**src/rtl/wb_mux_pipe_if.sv**
```systemverilog
// Bus bundle for the writeback-select stage: decode/execute/memory results
// in, registered writeback request out.
interface wb_mux_pipe_if #(
  parameter int XLEN = 32,
  parameter int RA_W = 5
);
  logic            in_valid;
  logic            reg_we;
  logic [RA_W-1:0] rd_addr;
  logic [1:0]      rd_sel;
  logic [XLEN-1:0] imm;
  logic [XLEN-1:0] pc;
  logic [XLEN-1:0] alu_out;
  logic [XLEN-1:0] rd_mem;
  logic [2:0]      mem_fmt;
  logic [1:0]      byte_off;
  logic            stall;
  logic            flush;
  logic [XLEN-1:0] wb_data;
  logic [RA_W-1:0] wb_rd;
  logic            wb_we;
  logic            misalign;

  modport master (
    output in_valid, reg_we, rd_addr, rd_sel, imm, pc, alu_out, rd_mem,
           mem_fmt, byte_off, stall, flush,
    input  wb_data, wb_rd, wb_we, misalign
  );

  modport slave (
    input  in_valid, reg_we, rd_addr, rd_sel, imm, pc, alu_out, rd_mem,
           mem_fmt, byte_off, stall, flush,
    output wb_data, wb_rd, wb_we, misalign
  );
endinterface

```
**src/rtl/wb_mux_pipe.sv**
```systemverilog
// Registered writeback-select stage for the rysy core. Picks the rd source
// (immediate, delayed PC (+4), ALU, or extended load data), suppresses x0
// and misaligned-load writes, and honours stall/flush.
module wb_mux_pipe #(
  parameter int XLEN     = 32,
  parameter int RA_W     = 5,
  parameter int PC_DELAY = 1,
  parameter int PCP4_ADD = 1
) (
  input logic          clk,
  input logic          rst,
  wb_mux_pipe_if.slave bus
);

  localparam logic [1:0] SEL_IMM  = 2'b00;
  localparam logic [1:0] SEL_PCP4 = 2'b01;
  localparam logic [1:0] SEL_ALU  = 2'b10;
  localparam logic [1:0] SEL_MEM  = 2'b11;

  localparam logic [2:0] FMT_LB  = 3'b000;
  localparam logic [2:0] FMT_LH  = 3'b001;
  localparam logic [2:0] FMT_LW  = 3'b010;
  localparam logic [2:0] FMT_LBU = 3'b100;
  localparam logic [2:0] FMT_LHU = 3'b101;

  // Lane extraction plus sign/zero extension; unknown formats behave as LW.
  function automatic logic [XLEN-1:0] f_load_ext(input logic [XLEN-1:0] word,
                                                 input logic [2:0]      fmt,
                                                 input logic [1:0]      off);
    logic signed [7:0]  b;
    logic signed [15:0] h;
    logic [XLEN-1:0]    r;
    b = word[8*off +: 8];
    h = word[16*off[1] +: 16];
    case (fmt)
      FMT_LB:  r = {{(XLEN-8){b[7]}}, b};
      FMT_LBU: r = {{(XLEN-8){1'b0}}, b};
      FMT_LH:  r = {{(XLEN-16){h[15]}}, h};
      FMT_LHU: r = {{(XLEN-16){1'b0}}, h};
      default: r = word;
    endcase
    return r;
  endfunction

  // Halfwords need even offsets, words need offset 0; bytes never trap.
  function automatic logic f_misaligned(input logic [2:0] fmt,
                                        input logic [1:0] off);
    logic r;
    case (fmt)
      FMT_LH, FMT_LHU: r = off[0];
      FMT_LW:          r = (off != 2'b00);
      default:         r = 1'b0;
    endcase
    return r;
  endfunction

  logic [XLEN-1:0] w_delayed_pc;
  logic [XLEN-1:0] w_pc_src;
  logic [XLEN-1:0] w_load_val;
  logic [XLEN-1:0] w_sel_val;
  logic            w_bad;
  logic            w_we_nxt;
  logic            w_mis_nxt;

  logic [XLEN-1:0] r_wb_data_p1;
  logic [RA_W-1:0] r_wb_rd_p1;
  logic            r_wb_we_p1;
  logic            r_misalign_p1;

  generate
    if (PC_DELAY == 0) begin : g_pc_direct
      assign w_delayed_pc = bus.pc;
    end else begin : g_pc_delay
      logic [XLEN-1:0] r_pc_dly_p [PC_DELAY];

      // PC shift register, frozen while the stage is stalled.
      always_ff @(posedge clk) begin
        if (!rst) begin
          for (int i = 0; i < PC_DELAY; i++) r_pc_dly_p[i] <= '0;
        end else if (!bus.stall) begin
          r_pc_dly_p[0] <= bus.pc;
          for (int i = 1; i < PC_DELAY; i++) r_pc_dly_p[i] <= r_pc_dly_p[i-1];
        end
      end

      assign w_delayed_pc = r_pc_dly_p[PC_DELAY-1];
    end
  endgenerate

  assign w_pc_src   = (PCP4_ADD != 0) ? (w_delayed_pc + XLEN'(4)) : w_delayed_pc;
  assign w_load_val = f_load_ext(bus.rd_mem, bus.mem_fmt, bus.byte_off);

  // Source select and write-enable qualification feeding the output register.
  always_comb begin
    w_sel_val = bus.imm;
    case (bus.rd_sel)
      SEL_IMM:  w_sel_val = bus.imm;
      SEL_PCP4: w_sel_val = w_pc_src;
      SEL_ALU:  w_sel_val = bus.alu_out;
      SEL_MEM:  w_sel_val = w_load_val;
      default:  w_sel_val = bus.imm;
    endcase
    w_bad     = (bus.rd_sel == SEL_MEM) && f_misaligned(bus.mem_fmt, bus.byte_off);
    w_we_nxt  = bus.in_valid && bus.reg_we && (bus.rd_addr != '0) && !w_bad && !bus.flush;
    w_mis_nxt = bus.in_valid && w_bad && !bus.flush;
  end

  // ---- stage boundary: selection -> writeback register ----
  // Data/index load only when not stalled; enables also update on flush so a
  // stalled, flushed instruction still loses its write.
  always_ff @(posedge clk) begin
    if (!rst) begin
      r_wb_data_p1  <= '0;
      r_wb_rd_p1    <= '0;
      r_wb_we_p1    <= 1'b0;
      r_misalign_p1 <= 1'b0;
    end else begin
      if (!bus.stall) begin
        r_wb_data_p1 <= w_sel_val;
        r_wb_rd_p1   <= bus.rd_addr;
      end
      if (!bus.stall || bus.flush) begin
        r_wb_we_p1    <= w_we_nxt;
        r_misalign_p1 <= w_mis_nxt;
      end
    end
  end

  assign bus.wb_data  = r_wb_data_p1;
  assign bus.wb_rd    = r_wb_rd_p1;
  assign bus.wb_we    = r_wb_we_p1;
  assign bus.misalign = r_misalign_p1;

endmodule

```
**src/flat_wrapper.sv**
```systemverilog
// flat-port wrapper written by rule: the top's interface ports become plain ports
module wb_mux_pipe_flat 
#(
  parameter int XLEN     = 32,
  parameter int RA_W     = 5,
  parameter int PC_DELAY = 1,
  parameter int PCP4_ADD = 1
)
  (clk, rst, bus_in_valid, bus_reg_we, bus_rd_addr, bus_rd_sel, bus_imm, bus_pc, bus_alu_out, bus_rd_mem, bus_mem_fmt, bus_byte_off, bus_stall, bus_flush, bus_wb_data, bus_wb_rd, bus_wb_we, bus_misalign);
  wb_mux_pipe_if #(.XLEN(XLEN), .RA_W(RA_W)) bus_i ();
  input logic clk;
  input logic rst;
  input wire logic [$bits(bus_i.in_valid)-1:0] bus_in_valid;
  input wire logic [$bits(bus_i.reg_we)-1:0] bus_reg_we;
  input wire logic [$bits(bus_i.rd_addr)-1:0] bus_rd_addr;
  input wire logic [$bits(bus_i.rd_sel)-1:0] bus_rd_sel;
  input wire logic [$bits(bus_i.imm)-1:0] bus_imm;
  input wire logic [$bits(bus_i.pc)-1:0] bus_pc;
  input wire logic [$bits(bus_i.alu_out)-1:0] bus_alu_out;
  input wire logic [$bits(bus_i.rd_mem)-1:0] bus_rd_mem;
  input wire logic [$bits(bus_i.mem_fmt)-1:0] bus_mem_fmt;
  input wire logic [$bits(bus_i.byte_off)-1:0] bus_byte_off;
  input wire logic [$bits(bus_i.stall)-1:0] bus_stall;
  input wire logic [$bits(bus_i.flush)-1:0] bus_flush;
  output wire logic [$bits(bus_i.wb_data)-1:0] bus_wb_data;
  output wire logic [$bits(bus_i.wb_rd)-1:0] bus_wb_rd;
  output wire logic [$bits(bus_i.wb_we)-1:0] bus_wb_we;
  output wire logic [$bits(bus_i.misalign)-1:0] bus_misalign;
  assign bus_i.in_valid = bus_in_valid;
  assign bus_i.reg_we = bus_reg_we;
  assign bus_i.rd_addr = bus_rd_addr;
  assign bus_i.rd_sel = bus_rd_sel;
  assign bus_i.imm = bus_imm;
  assign bus_i.pc = bus_pc;
  assign bus_i.alu_out = bus_alu_out;
  assign bus_i.rd_mem = bus_rd_mem;
  assign bus_i.mem_fmt = bus_mem_fmt;
  assign bus_i.byte_off = bus_byte_off;
  assign bus_i.stall = bus_stall;
  assign bus_i.flush = bus_flush;
  assign bus_wb_data = bus_i.wb_data;
  assign bus_wb_rd = bus_i.wb_rd;
  assign bus_wb_we = bus_i.wb_we;
  assign bus_misalign = bus_i.misalign;
  wb_mux_pipe #(.XLEN(XLEN), .RA_W(RA_W), .PC_DELAY(PC_DELAY), .PCP4_ADD(PCP4_ADD)) u_core (.clk(clk), .rst(rst), .bus(bus_i));
endmodule
```
**config.mk**
```make
export PLATFORM = asap7
export DESIGN_NAME = wb_mux_pipe_flat
export DESIGN_NICKNAME = d
export VERILOG_FILES = /design/src/rtl/wb_mux_pipe_if.sv /design/src/rtl/wb_mux_pipe.sv /design/src/flat_wrapper.sv
export SDC_FILE = /design/constraint.sdc
export NUM_CORES = 1
export LEC_CHECK = 0
export BUFFER_PORTS_ARGS = -buffer_cell BUFx4_ASAP7_75t_R
export CAP_MARGIN = 20
export CORE_MARGIN = 1
export CORE_UTILIZATION = 57
export CORNER = BC
export CTS_CLUSTER_SIZE = 30
export DETAILED_ROUTE_END_ITERATION = 8
export PLACE_DENSITY = 0.91
export SYNTH_ARGS = -nofsm -noshare
export SYNTH_HDL_FRONTEND = slang
export SYNTH_SLANG_ARGS = --single-unit
```
**constraint.sdc**
```tcl
# times in ps, capacitances in fF
create_clock -name clk -period 395 [get_ports clk]
set_input_delay 79 -clock clk [delete_from_list [all_inputs] [get_ports clk]]
set_output_delay 79 -clock clk [all_outputs]
set_load 2 [all_outputs]
```
==> impl_metrics.env, run 1 <==
export IMPL_cts_buffer_depth=2
export IMPL_power_density_mw_per_mm2=8900
export IMPL_ys_warn_count=1
export IMPL_period_needed_ps=275
export IMPL_tns_ps=0
export IMPL_irDropWorstVdd_mv=5.70
export IMPL_grt_overflow_total=0
export IMPL_crit_type="input port to register"
export IMPL_path_max_fanout=23
export IMPL_synth_cell_types=34
export IMPL_wl_microns=1990
export IMPL_synth_area_sq_um=70.2
export IMPL_drt_initial_drc_count=265
export IMPL_maxCapViolations=0
export IMPL_r2r_worst_path_cells=6
export IMPL_crit_end="u_core.bus.wb_data[23]"
export IMPL_drt_antenna_violating_nets=0
export IMPL_grt_pass1_wl_microns=3010
export IMPL_drt_first_pass_iters=6
export IMPL_top_layer="M5"
export IMPL_num_vias=6552
export IMPL_cts_sinks=71
export IMPL_numCtsBuffers=9
export IMPL_arrival_ps=320
export IMPL_crit_path_start_kind="input port"
export IMPL_postCtsSetupRepairBufs=0
export IMPL_status="finished, final reports clean"
export IMPL_antenna_cells=0
export IMPL_syn_mean_instance_area_sq_um=0.120
export IMPL_core_rowCount=40
export IMPL_ys_seq_area_frac=0.295
export IMPL_cp_required_ps=440
export IMPL_clockRootBuffer="BUFx4"
export IMPL_rsz0062_at_grt="no"
export IMPL_core_area_sq_um=120
export IMPL_clk_pin_slew_ps=17
export IMPL_worst_pin_slew_ps=129
export IMPL_hold_slack_ps=45.5
export IMPL_endpoint_kind="register"
export IMPL_rr_endpoint="u_core.bus.wb_data[21]"
export IMPL_nFillCells=602
export IMPL_synth_flop_cell="DFFHQNx1"
export IMPL_grt_max_degree=63
export IMPL_critPathLaunch="bus_byte_off[1]"
export IMPL_hold_buffers=0
export IMPL_place_congestion=0.646
export IMPL_syn_to_final_growth_pct=29.0
export IMPL_m3_length_microns=937
export IMPL_power_leakage_nw=56.6
export IMPL_drc_errors=0
export IMPL_cts_max_level=3
export IMPL_fmax_mhz=3640
export IMPL_m2_length_microns=563
export IMPL_dr_wl_m4_microns=370
export IMPL_grt_usage=0.141
export IMPL_hold_viol_final=0
export IMPL_initial_core_util=0.587
export IMPL_hold_class="register to register"
export IMPL_async_flop_share=0
export IMPL_clkLatencyLatePin_ps=48
export IMPL_drive_gt1_frac=0.503
export IMPL_finClkSkew_ps=3.15
export IMPL_nNetsFinal=881
export IMPL_regToRegSetupSlack_ps=135
export IMPL_cts_tree="done"
export IMPL_numPortBuffers=184
export IMPL_setup_viol=0
export IMPL_synth_seq_cells=71
export IMPL_hpwl_microns=1560
export IMPL_netlist_instances=584
export IMPL_die_w_microns=13.1
export IMPL_avgRoutedWirePerCell_microns=2.43
export IMPL_synth_nets=730
export IMPL_first_global_vias=6206
export IMPL_die_h_microns=13.1
export IMPL_timing_rr_start="u_core.g_pc_delay.r_pc_dly_p[0][2]"
export IMPL_viasPerCell=7.99
export IMPL_slew_headroom=0.596
export IMPL_slew_viol_final=0
export IMPL_ios=185
export IMPL_fin_crit_sh=0.695
export IMPL_die_area_sq_um=172
export IMPL_cts_resized=0
==> area by class of cell <==
class / count / area (sq um) / area share
inverter: 51 / 2.23 / 0.0246
tap: 80 / 2.33 / 0.0258
clock inverter: 1 / 0.102 / 0.00113
multi-input combinational: 413 / 43.5 / 0.481
timing repair buffer: 189 / 19.2 / 0.212
clock buffer: 15 / 2.45 / 0.0271
sequential: 71 / 20.7 / 0.229
==> power by group <==
part | switching [mW] | total [mW] | internal [mW] | leakage [nW]
Combinational | 0.0911 | 0.228 | 0.137 | 42.9
Clock | 0.104 | 0.271 | 0.167 | 2.27
Sequential | 0.0163 | 0.307 | 0.291 | 11.4
==> cell usage in the layout (no fill, tap or decap), drive strengths merged, types with 15 or more instances in the layout <==
cell and instances:
INV 52, DFFHQN 71, OR2 15, OA21 24
OA211 59, NAND2 49, AO221 30, AND2 45
BUF 204, AO21 79, OR3 16
==> per-layer routing <==
| metal | global-route usage | vias up |
|---|---|---|
| M6 | 0 | 0 |
| M3 | 0.282 | 707 |
| M4 | 0.0668 | 122 |
| M2 | 0.284 | 3290 |
| M1 | - | 2433 |
| M5 | 0.0599 | 0 |
| M7 | 0 | - |
==> sequential cells by signal (all words and copies together) (netlist names) <==
name and cells:
u_core.bus.misalign 1, u_core.bus.wb_data 32, u_core.bus.wb_rd 5, u_core.bus.wb_we 1, u_core.g_pc_delay.r_pc_dly_p 32
==> worst min path at each step <==
stage / start / end / slack, ps / depth (start not counted)
2_1_floorplan: u_core.bus.wb_data[21] / u_core.bus.wb_data[21] / 39 / 1
3_5_place_dp: u_core.bus.wb_data[21] / u_core.bus.wb_data[21] / 45 / 1
5_1_grt: u_core.bus.wb_data[21] / u_core.bus.wb_data[21] / 45 / 1
3_3_place_gp: u_core.bus.wb_data[21] / u_core.bus.wb_data[21] / 43 / 1
4_1_cts: u_core.bus.wb_data[21] / u_core.bus.wb_data[21] / 45 / 1
6_report: u_core.bus.wb_data[0] / u_core.bus.wb_data[0] / 46 / 2
==> cell usage after synthesis, drive strengths merged, types with 8 or more instances <==
cell type	n	area share
NAND2	49	0.061
AO21	79	0.098
BUF	49	0.054
DFFHQN	71	0.29
AO22	10	0.019
OR3	16	0.020
OR2	15	0.019
XOR2	13	0.030
AND2	45	0.056
AO32	14	0.023
OR4	14	0.021
AO221	30	0.063
OAI21	8	0.013
AND3	8	0.010
INV	51	0.032
OA211	59	0.098
OA21	24	0.035
==> through the flow <==
step | worst slack (ps) | total power, mW | area [sq um] | util | std cells
after floorplan | 140 | 0.456 | 70.2 | - | 584
after global placement | 79.2 | 0.539 | 88.0 | 0.736 | 804
after detailed placement | 75.2 | 0.542 | 88.0 | 0.736 | 804
after CTS | 126 | 0.804 | 90.5 | 0.757 | 820
after global routing | 120 | 0.822 | 90.5 | 0.757 | 820
final | 120 | 0.806 | 90.5 | 0.757 | 820
==> critical path, cell delays in order <==
cell,delay (ps)
BUFx4,26
INVx1,38
AOI21x1,26
AOI211x1,57
BUFx3,34
AO21x1,17
AO221x1,20
OA21x2,17
==> cell families (layout without fill, tap and decap cells) <==
group / count (synthesis) / in the layout / synth area share
flops: 71 / 71 / 0.295
buf+inv: 100 / 256 / 0.0854
compound gates: 240 / 240 / 0.384
simple gates: 159 / 159 / 0.204
xor+xnor: 14 / 14 / 0.0320
(Power assumes the default switching activity.)
==> run 2: changes to the inputs <==
- CORE_UTILIZATION: 57 -> 47
- PLACE_DENSITY: 0.91 -> 0.8
- clock period: 395 -> 250 ps (I/O delays scaled with it)
==> impl_metrics.env, run 2 (synthesis gave the netlist of run 1 again) <==
export IMPL_dp_slack_ps=5.10
export IMPL_hold_slack_ps=24.1
export IMPL_p_total_mw=1.29
export IMPL_fmax_mhz=4260
export IMPL_arrival_ps=275
export IMPL_power_density_mw_per_mm2=13700
export IMPL_grt_pass1_wl_microns=3160
export IMPL_numPortBuffers=184
export IMPL_path_max_fanout=9
export IMPL_placed_cell_area_sq_um=91.5
export IMPL_finClkSkew_ps=3.56
export IMPL_crit_type="register to register"
export IMPL_final_cell_mix="193 x BUFx4, 79 x AO21x1, 71 x DFFHQNx1"
export IMPL_viasPerCell=7.82
export IMPL_drc_errors=0
export IMPL_drive_gt1_frac=0.526
export IMPL_cts_tree="done"
export IMPL_die_w_microns=14.2
export IMPL_clkLatencyLatePin_ps=49
export IMPL_drt_antenna_violating_nets=0
export IMPL_drt_initial_drc_count=262
export IMPL_core_rowCount=44
export IMPL_nNetsFinal=917
export IMPL_endpoint_kind="register"
export IMPL_hold_viol_final=0
export IMPL_utilization=0.652
export IMPL_slew_viol_final=0
export IMPL_cp_required_ps=290
export IMPL_layout_commonest_cell="BUFx4"
export IMPL_rsz0062_at_grt="no"
export IMPL_crit_path_start_kind="register"
export IMPL_hpwl_microns=1700
export IMPL_period_needed_ps=235
export IMPL_drt_first_pass_iters=4
export IMPL_hold_class="input port to register"
export IMPL_numCtsBuffers=9
export IMPL_place_inst=848
export IMPL_ios=185
export IMPL_core_area_sq_um=144
export IMPL_fin_area_sq_um=94.1
export IMPL_grt_overflow_total=0
export IMPL_maxCapViolations=0
export IMPL_first_global_vias=6304
export IMPL_worst_pin_slew_ps=72.4
export IMPL_fin_crit_sh=0.940
export IMPL_clk_pin_slew_ps=18
export IMPL_grt_usage=0.127
export IMPL_place_congestion=0.637
export IMPL_wl_microns=2100
export IMPL_setup_viol=0
export IMPL_syn_to_final_growth_pct=34.0
export IMPL_stdcell_count=864
export IMPL_antenna_cells=0
export IMPL_initial_core_util=0.486
export IMPL_cts_max_level=3
export IMPL_postCtsSetupRepairBufs=0
export IMPL_grt_max_degree=53
export IMPL_status="finished, final reports clean"
export IMPL_tns_ps=0
export IMPL_hold_buffers=0
export IMPL_nFillCells=778
export IMPL_cts_resized=0
export IMPL_num_vias=6757
export IMPL_power_leakage_nw=60.1
export IMPL_fin_ws_ps=15.1
export IMPL_clockRootBuffer="BUFx4"
export IMPL_irDropWorstVdd_mv=4.46
export IMPL_die_h_microns=14.2
export IMPL_slew_headroom=0.774
export IMPL_cts_buffer_depth=2
export IMPL_cts_sinks=71
export IMPL_die_area_sq_um=202
export IMPL_avgRoutedWirePerCell_microns=2.43
-- run 2: cell count changes in the layout (fill, tap and decap cells not counted), sizes merged --
cell,before,now
BUF,204,240
-- run 2: layout make-up --
| class | count | area [sq um] | area share |
|---|---|---|---|
| Tap cell | 88 | 2.57 | 0.0273 |
| Inverter | 51 | 2.23 | 0.0237 |
| Multi-Input combinational cell | 413 | 43.5 | 0.462 |
| Clock inverter | 1 | 0.102 | 0.00108 |
| Timing Repair Buffer | 225 | 22.5 | 0.240 |
| Clock buffer | 15 | 2.45 | 0.0260 |
| Sequential cell | 71 | 20.7 | 0.220 |
-- run 2: worst paths after layout --
path	depth (start not counted)	slack (ps)	end	from
worst min-delay path	3	24	u_core.bus.misalign	bus_flush
worst max-delay path	6	15	u_core.bus.wb_data[27]	u_core.g_pc_delay.r_pc_dly_p[0][21]
worst max register to register	6	15	u_core.bus.wb_data[27]	u_core.g_pc_delay.r_pc_dly_p[0][21]
worst min register to register	1	42	u_core.bus.wb_data[21]	u_core.bus.wb_data[21]
-- run 2: worst max-delay path, stage by stage (launching register included) --
cell and delay [ps]:
DFFHQNx1 44, OR4x1 34, OR4x1 46, OR4x1 36, XOR2x2 26, AO221x1 19, OA211x2 19
-- run 2: power by group --
part           switching [mW]  internal, mW  leakage (nW)  total (mW)
sequential             0.0165         0.460          11.4       0.476
clock                   0.163         0.263          2.27       0.426
combinational           0.158         0.231          46.4       0.388
-- run 2: layer usage --
metal / share of wire / vias up / track usage / wire length, microns
M7: 0 / - / 0 / 0
M6: 0 / 0 / 0 / 0
M2: 0.31 / 3450 / 0.269 / 656
M5: 0.050 / 0 / 0.0402 / 105
M1: - / 2505 / - / -
M4: 0.16 / 103 / 0.0497 / 339
M3: 0.48 / 699 / 0.258 / 997
